[src/rtl/instr_fetch_assembler.sv]
// Halfword instruction fetch: reads 1-3 halfwords per instruction, assembles {hw0, hw1, hw2}
// and holds it for the decoder under valid/ready, with redirect from branch resolution.
module instr_fetch_assembler #(
  parameter logic [31:0] RESET_PC = 32'h0000_0000
) (
  input  logic        clk,
  input  logic        rst,
  output logic        mem_req,
  output logic [31:0] mem_addr,
  input  logic        mem_ack,
  input  logic [15:0] mem_rdata,
  output logic        instr_valid,
  input  logic        instr_ready,
  output logic [47:0] instr,
  output logic [1:0]  instr_len,
  output logic [31:0] instr_pc,
  input  logic        redirect_valid,
  input  logic [31:0] redirect_pc
);

  typedef enum logic [2:0] {
    StIdle,
    StFetch0,
    StFetch1,
    StFetch2,
    StHold
  } state_e;

  localparam logic [31:0] ResetPcAligned = RESET_PC & ~32'd1;

  state_e      r_state;
  logic [31:0] r_fetch_pc;
  logic        r_mem_req;
  logic [31:0] r_mem_addr;
  logic        r_instr_valid;
  logic [47:0] r_instr;
  logic [1:0]  r_instr_len;
  logic [31:0] r_instr_pc;

  logic [1:0]  w_hw0_len;
  logic [31:0] w_redirect_pc;
  logic [31:0] w_next_pc;

  // Group field of hw0 selects the instruction length in halfwords.
  always_comb begin
    w_hw0_len = 2'd2;
    case (mem_rdata[15:14])
      2'd0:    w_hw0_len = 2'd1;
      2'd3:    w_hw0_len = 2'd3;
      default: w_hw0_len = 2'd2;
    endcase
  end

  assign w_redirect_pc = redirect_pc & ~32'd1;
  assign w_next_pc     = r_fetch_pc + {29'd0, r_instr_len, 1'b0};

  always_ff @(posedge clk) begin
    if (rst) begin
      r_state       <= StIdle;
      r_fetch_pc    <= ResetPcAligned;
      r_mem_req     <= 1'b0;
      r_mem_addr    <= 32'd0;
      r_instr_valid <= 1'b0;
      r_instr       <= 48'd0;
      r_instr_len   <= 2'd0;
      r_instr_pc    <= 32'd0;
    end else if (redirect_valid) begin
      // Drops partial work and same-cycle ack data; a same-cycle handshake is simply consumed.
      r_state       <= StFetch0;
      r_fetch_pc    <= w_redirect_pc;
      r_mem_req     <= 1'b1;
      r_mem_addr    <= w_redirect_pc;
      r_instr_valid <= 1'b0;
    end else begin
      case (r_state)
        StIdle: begin
          r_state    <= StFetch0;
          r_mem_req  <= 1'b1;
          r_mem_addr <= r_fetch_pc;
        end
        StFetch0: begin
          if (mem_ack) begin
            r_instr     <= {mem_rdata, 32'd0};
            r_instr_len <= w_hw0_len;
            r_instr_pc  <= r_fetch_pc;
            if (w_hw0_len == 2'd1) begin
              r_state       <= StHold;
              r_mem_req     <= 1'b0;
              r_instr_valid <= 1'b1;
            end else begin
              r_state    <= StFetch1;
              r_mem_addr <= r_fetch_pc + 32'd2;
            end
          end
        end
        StFetch1: begin
          if (mem_ack) begin
            r_instr[31:16] <= mem_rdata;
            if (r_instr_len == 2'd2) begin
              r_state       <= StHold;
              r_mem_req     <= 1'b0;
              r_instr_valid <= 1'b1;
            end else begin
              r_state    <= StFetch2;
              r_mem_addr <= r_fetch_pc + 32'd4;
            end
          end
        end
        StFetch2: begin
          if (mem_ack) begin
            r_instr[15:0] <= mem_rdata;
            r_state       <= StHold;
            r_mem_req     <= 1'b0;
            r_instr_valid <= 1'b1;
          end
        end
        StHold: begin
          if (instr_ready) begin
            r_state       <= StFetch0;
            r_fetch_pc    <= w_next_pc;
            r_mem_req     <= 1'b1;
            r_mem_addr    <= w_next_pc;
            r_instr_valid <= 1'b0;
          end
        end
        default: begin
          r_state   <= StIdle;
          r_mem_req <= 1'b0;
        end
      endcase
    end
  end

  assign mem_req     = r_mem_req;
  assign mem_addr    = r_mem_addr;
  assign instr_valid = r_instr_valid;
  assign instr       = r_instr;
  assign instr_len   = r_instr_len;
  assign instr_pc    = r_instr_pc;

endmodule

[config.mk]
export PLATFORM = asap7
export DESIGN_NAME = instr_fetch_assembler
export DESIGN_NICKNAME = d
export VERILOG_FILES = /design/src/rtl/instr_fetch_assembler.sv
export SDC_FILE = /design/constraint.sdc
export NUM_CORES = 1
export LEC_CHECK = 0
export BUFFER_PORTS_ARGS = -buffer_cell BUFx2_ASAP7_75t_R
export CORE_ASPECT_RATIO = 0.5
export CORE_MARGIN = 2
export CORE_UTILIZATION = 40
export CORNER = WC
export CTS_BUF_LIST = BUFx16f_ASAP7_75t_R
export CTS_CLUSTER_SIZE = 24
export DETAILED_ROUTE_END_ITERATION = 10
export GPL_ROUTABILITY_DRIVEN = 0
export PLACE_DENSITY_LB_ADDON = 0.08
export SYNTH_ARGS = -nofsm -noshare
export SYNTH_HDL_FRONTEND = slang
export SYNTH_SLANG_ARGS = --single-unit
[constraint.sdc]
# times in ps, capacitances in fF
create_clock -name clk -period 565 [get_ports clk]
set_input_delay 113 -clock clk [delete_from_list [all_inputs] [get_ports clk]]
set_output_delay 113 -clock clk [all_outputs]
set_load 5 [all_outputs]
==> flow_metrics.env <==
export IMPL_wl_per_cell_um=2.98
export IMPL_synth_area_per_cell_sq_um=0.117
export IMPL_ctsHtreeMaxLevel=4
export IMPL_nets=1326
export IMPL_crit_path_leading_delay_family="simple AND/OR/NAND/NOR gates"
export IMPL_hp_class="input port to register"
export IMPL_detail_route_wirelength_um=4190
export IMPL_number_of_warnings_printed_during_yosys_synthesis=1
export IMPL_route_vias_total=11400
export IMPL_power_frac_seq_pct=37.9
export IMPL_core_sq_um=330
export IMPL_max_stage_delay_ps=94
export IMPL_unique_masters_post_synth=44
export IMPL_combinationalPowerShare_pct=20.1
export IMPL_cts_num_sinks=148
export IMPL_drtPass1Iterations=4
export IMPL_multi_input_area_sq_um=73.2
export IMPL_report_power_total_mw=0.721
export IMPL_post_route_drc_count=0
export IMPL_postLayoutCellArea_sq_um=153
export IMPL_critPathMaxFanout=4
export IMPL_ys_dominant_reg_cell="DFFHQNx1"
export IMPL_drt_antenna_violating_nets=0
export IMPL_summed_negative_setup_slack_over_all_endpoints_ps=0
export IMPL_path_buf_inv=2
export IMPL_post_cts_hold_buffer_count=0
export IMPL_timing_worst_setup_path_type="register to register"
export IMPL_slew_viol_final=0
export IMPL_critical_path_cell_chain="NOR2x2, FAx1, BUFx2, OR3x1, BUFx3, OR2x2, OR3x1, OA211x2, AO21x1, OA21x2"
export IMPL_asyncSetResetFlopFracSynth_pct=0
export IMPL_worstSkewPairLatency_ps=84
export IMPL_area_growth_syn_to_layout_pct=13.1
export IMPL_p_int_mw=0.511
export IMPL_drv_cap=0
export IMPL_clock_power_share_pct=42.0
export IMPL_detailed_place_area_sq_um=145
export IMPL_max_slew_margin_pct=29.0
export IMPL_vdd_ir_drop_worst_mv=2.64
export IMPL_cp_arrival_ps=638
export IMPL_cp_common_cell="OR3x1"
export IMPL_grt_pass1_wl_um=6080
export IMPL_share_of_cells_above_drive_strength_1_pct=41.4
export IMPL_maxClockFrequency_mhz=1770
export IMPL_floorplan_die_width_um=30.0
export IMPL_vias_per_cell=8.11
export IMPL_insertedDiodeCount=0
export IMPL_crit_required_ps=640
export IMPL_fin_skew_ps=7.46
export IMPL_rsz0062_at_grt="true"
export IMPL_drt_iter0_markers=309
export IMPL_slowest_cell_on_the_critical_path="DFFHQNx1"
export IMPL_seq_area_sq_um=43.2
export IMPL_ios=169
export IMPL_synth_ff_latch_count=148
export IMPL_critical_path_startpoint_type="register"
export IMPL_core_rowCount=47
export IMPL_finalCriticalPeriod_ps=564
export IMPL_power_per_cell_area_nw_per_um2=4700
export IMPL_globalRouteOverflowTotal=0
export IMPL_timing_final_setup_violations=0
export IMPL_synth_seq_area_share_pct=31.9
export IMPL_fp_dieH_um=17.0
export IMPL_path_clk_slew_ps=18
export IMPL_syn_area_sq_um=135
export IMPL_post_dp_hpwl_um=3150
export IMPL_global_route_usage_total_pct=9.69
export IMPL_max_clock_path_buffers=2
export IMPL_start_util_pct=41.1
export IMPL_timing_worst_slew_pin_value_ps=227
export IMPL_switchingPower_mw=0.208
export IMPL_status="finished, final reports clean"
export IMPL_post_synth_inst_count=1159
export IMPL_cellLeakagePower_nw=2020
export IMPL_first_global_vias=10000
export IMPL_worstSetupEndpointType="register"
export IMPL_grt_start_max_net_pins=49
export IMPL_port_buffers=165
export IMPL_tritoncts="done"
export IMPL_final_worst_hold_slack_ps=69.1
export IMPL_die_area_sq_um=511
export IMPL_total_clock_buffers_created_by_cts=17
export IMPL_final_fill_count=1794
export IMPL_period_share_pct=99.8
export IMPL_report_final_hold_viol_count=0
export IMPL_root_buf_cell="BUFx16f"
export IMPL_postLayoutCoreUtil_pct=46.5
export IMPL_netSwitchingFraction_pct=28.9
==> layer usage <==
metal  vias to the layer above  routed length [um]  share of wire, %  global-route usage, %
M5                           2                 168               4.0                   2.61
M7                           -                   0                 0                      0
M4                         152                 420                10                   2.95
M3                         843                1950                47                   19.4
M6                           0                   0                 0                      0
M2                        6217                1650                39                   22.0
M1                        4161                   -                 -                      -
==> kinds of logic (layout without fill, tap and decap cells) <==
family	after synthesis	after routing	share of synthesized area, %
adders and majority gates	2	2	0.247
buffers and inverters	324	449	14.2
DFF	148	148	31.9
other	1	2	0.0323
xor gates and xnor gates	17	17	2.03
and+or+nand+nor	306	306	20.8
AOI/OAI and AO/OA	361	361	30.8
==> worst min-delay path, cell delays in order <==
cell and delay [ps]:
BUFx2 24, OAI21x1 21, AOI21x1 13
==> area by class of cell <==
type                    count  area share (%)
tie cells                   2          0.0571
well taps                 118            2.25
clock inverters            13           0.628
clock buffers              19            3.98
multi-input cells         686            47.8
repair buffers            246            12.2
flip-flops and latches    148            28.2
inverters                 171            4.93
==> per-stage QoR <==
stage / setup slack (ps) / std cells
after CTS: 6.83 / 1395
after detailed placement: 13.9 / 1363
after global routing: -7.04 / 1403
after global placement: 14.2 / 1363
after floorplan: -24.9 / 1160
final: 1.20 / 1403
==> final timing paths <==
path | start | end | slack (ps) | cells past startpoint
setup reg to reg | instr_len[0] | mem_addr[24] | 1 | 10
setup / recovery | instr_len[0] | mem_addr[24] | 1 | 10
hold reg to reg | mem_addr[1] | mem_addr[1] | 87 | 1
hold / removal | redirect_pc[23] | r_fetch_pc[23] | 69 | 3
==> cells in the mapped netlist (all sizes together), types with 13 or more instances <==
library cell	count	area (sq um)
AO21	81	7.09
AO221	21	3.06
OA21	79	8.06
AOI21	21	2.45
OR3	68	5.95
OA211	75	8.75
DFFHQN	148	43.2
INV	171	7.48
AND3	22	1.92
OR2	28	2.54
XNOR2	13	2.11
OR4	29	2.97
OAI22	16	2.33
OAI21	23	2.68
AND2	38	3.32
NOR2	45	3.94
BUF	153	11.8
NAND2	50	4.37
==> sequential cells by signal (all words and copies together), names as in the netlist <==
signal	flops
instr	48
instr_len	2
instr_pc	31
instr_valid	1
mem_addr	31
mem_req	1
r_fetch_pc	31
r_state	3
==> cells in the final DEF (no fill, tap or decap), types with 3 or more instances in the layout <==
| master | instances |
|---|---|
| BUFx2 | 227 |
| INVx1 | 169 |
| DFFHQNx1 | 147 |
| AO21x1 | 81 |
| OA21x2 | 79 |
| OA211x2 | 75 |
| OR3x1 | 68 |
| NAND2x1 | 50 |
| NOR2x1 | 44 |
| AND2x2 | 38 |
| OR2x2 | 27 |
| OR4x1 | 27 |
| OAI21x1 | 23 |
| AND3x1 | 22 |
| AO221x1 | 21 |
| AOI21x1 | 21 |
| BUFx16f | 19 |
| OAI22x1 | 16 |
| AO32x1 | 12 |
| AOI221x1 | 12 |
| XNOR2x2 | 11 |
| OR5x1 | 10 |
| BUFx3 | 10 |
| AND4x1 | 9 |
| INVx2 | 7 |
| BUFx6f | 7 |
| AOI211x1 | 6 |
| INVx3 | 4 |
| XOR2x2 | 4 |
| NOR3x1 | 4 |
| AO222x2 | 3 |
| INVx5 | 3 |
==> power by group through the flow <==
stage                     Clock, mW  Sequential, mW  Combinational, mW
after CTS                     0.305           0.273              0.145
after detailed placement          0           0.280              0.144
after global placement            0           0.280              0.144
final                         0.303           0.273              0.145
after global routing          0.314           0.274              0.151
after floorplan                   0           0.277              0.118
==> repair_timing <==
| action | 4_1_cts | 5_1_grt |
|---|---|---|
| endpoints found under the setup margin | 0 | 6 |
| gates resized for setup | 0 | 5 |
| setup buffers | 0 | 8 |
(Power assumes the default switching activity.)
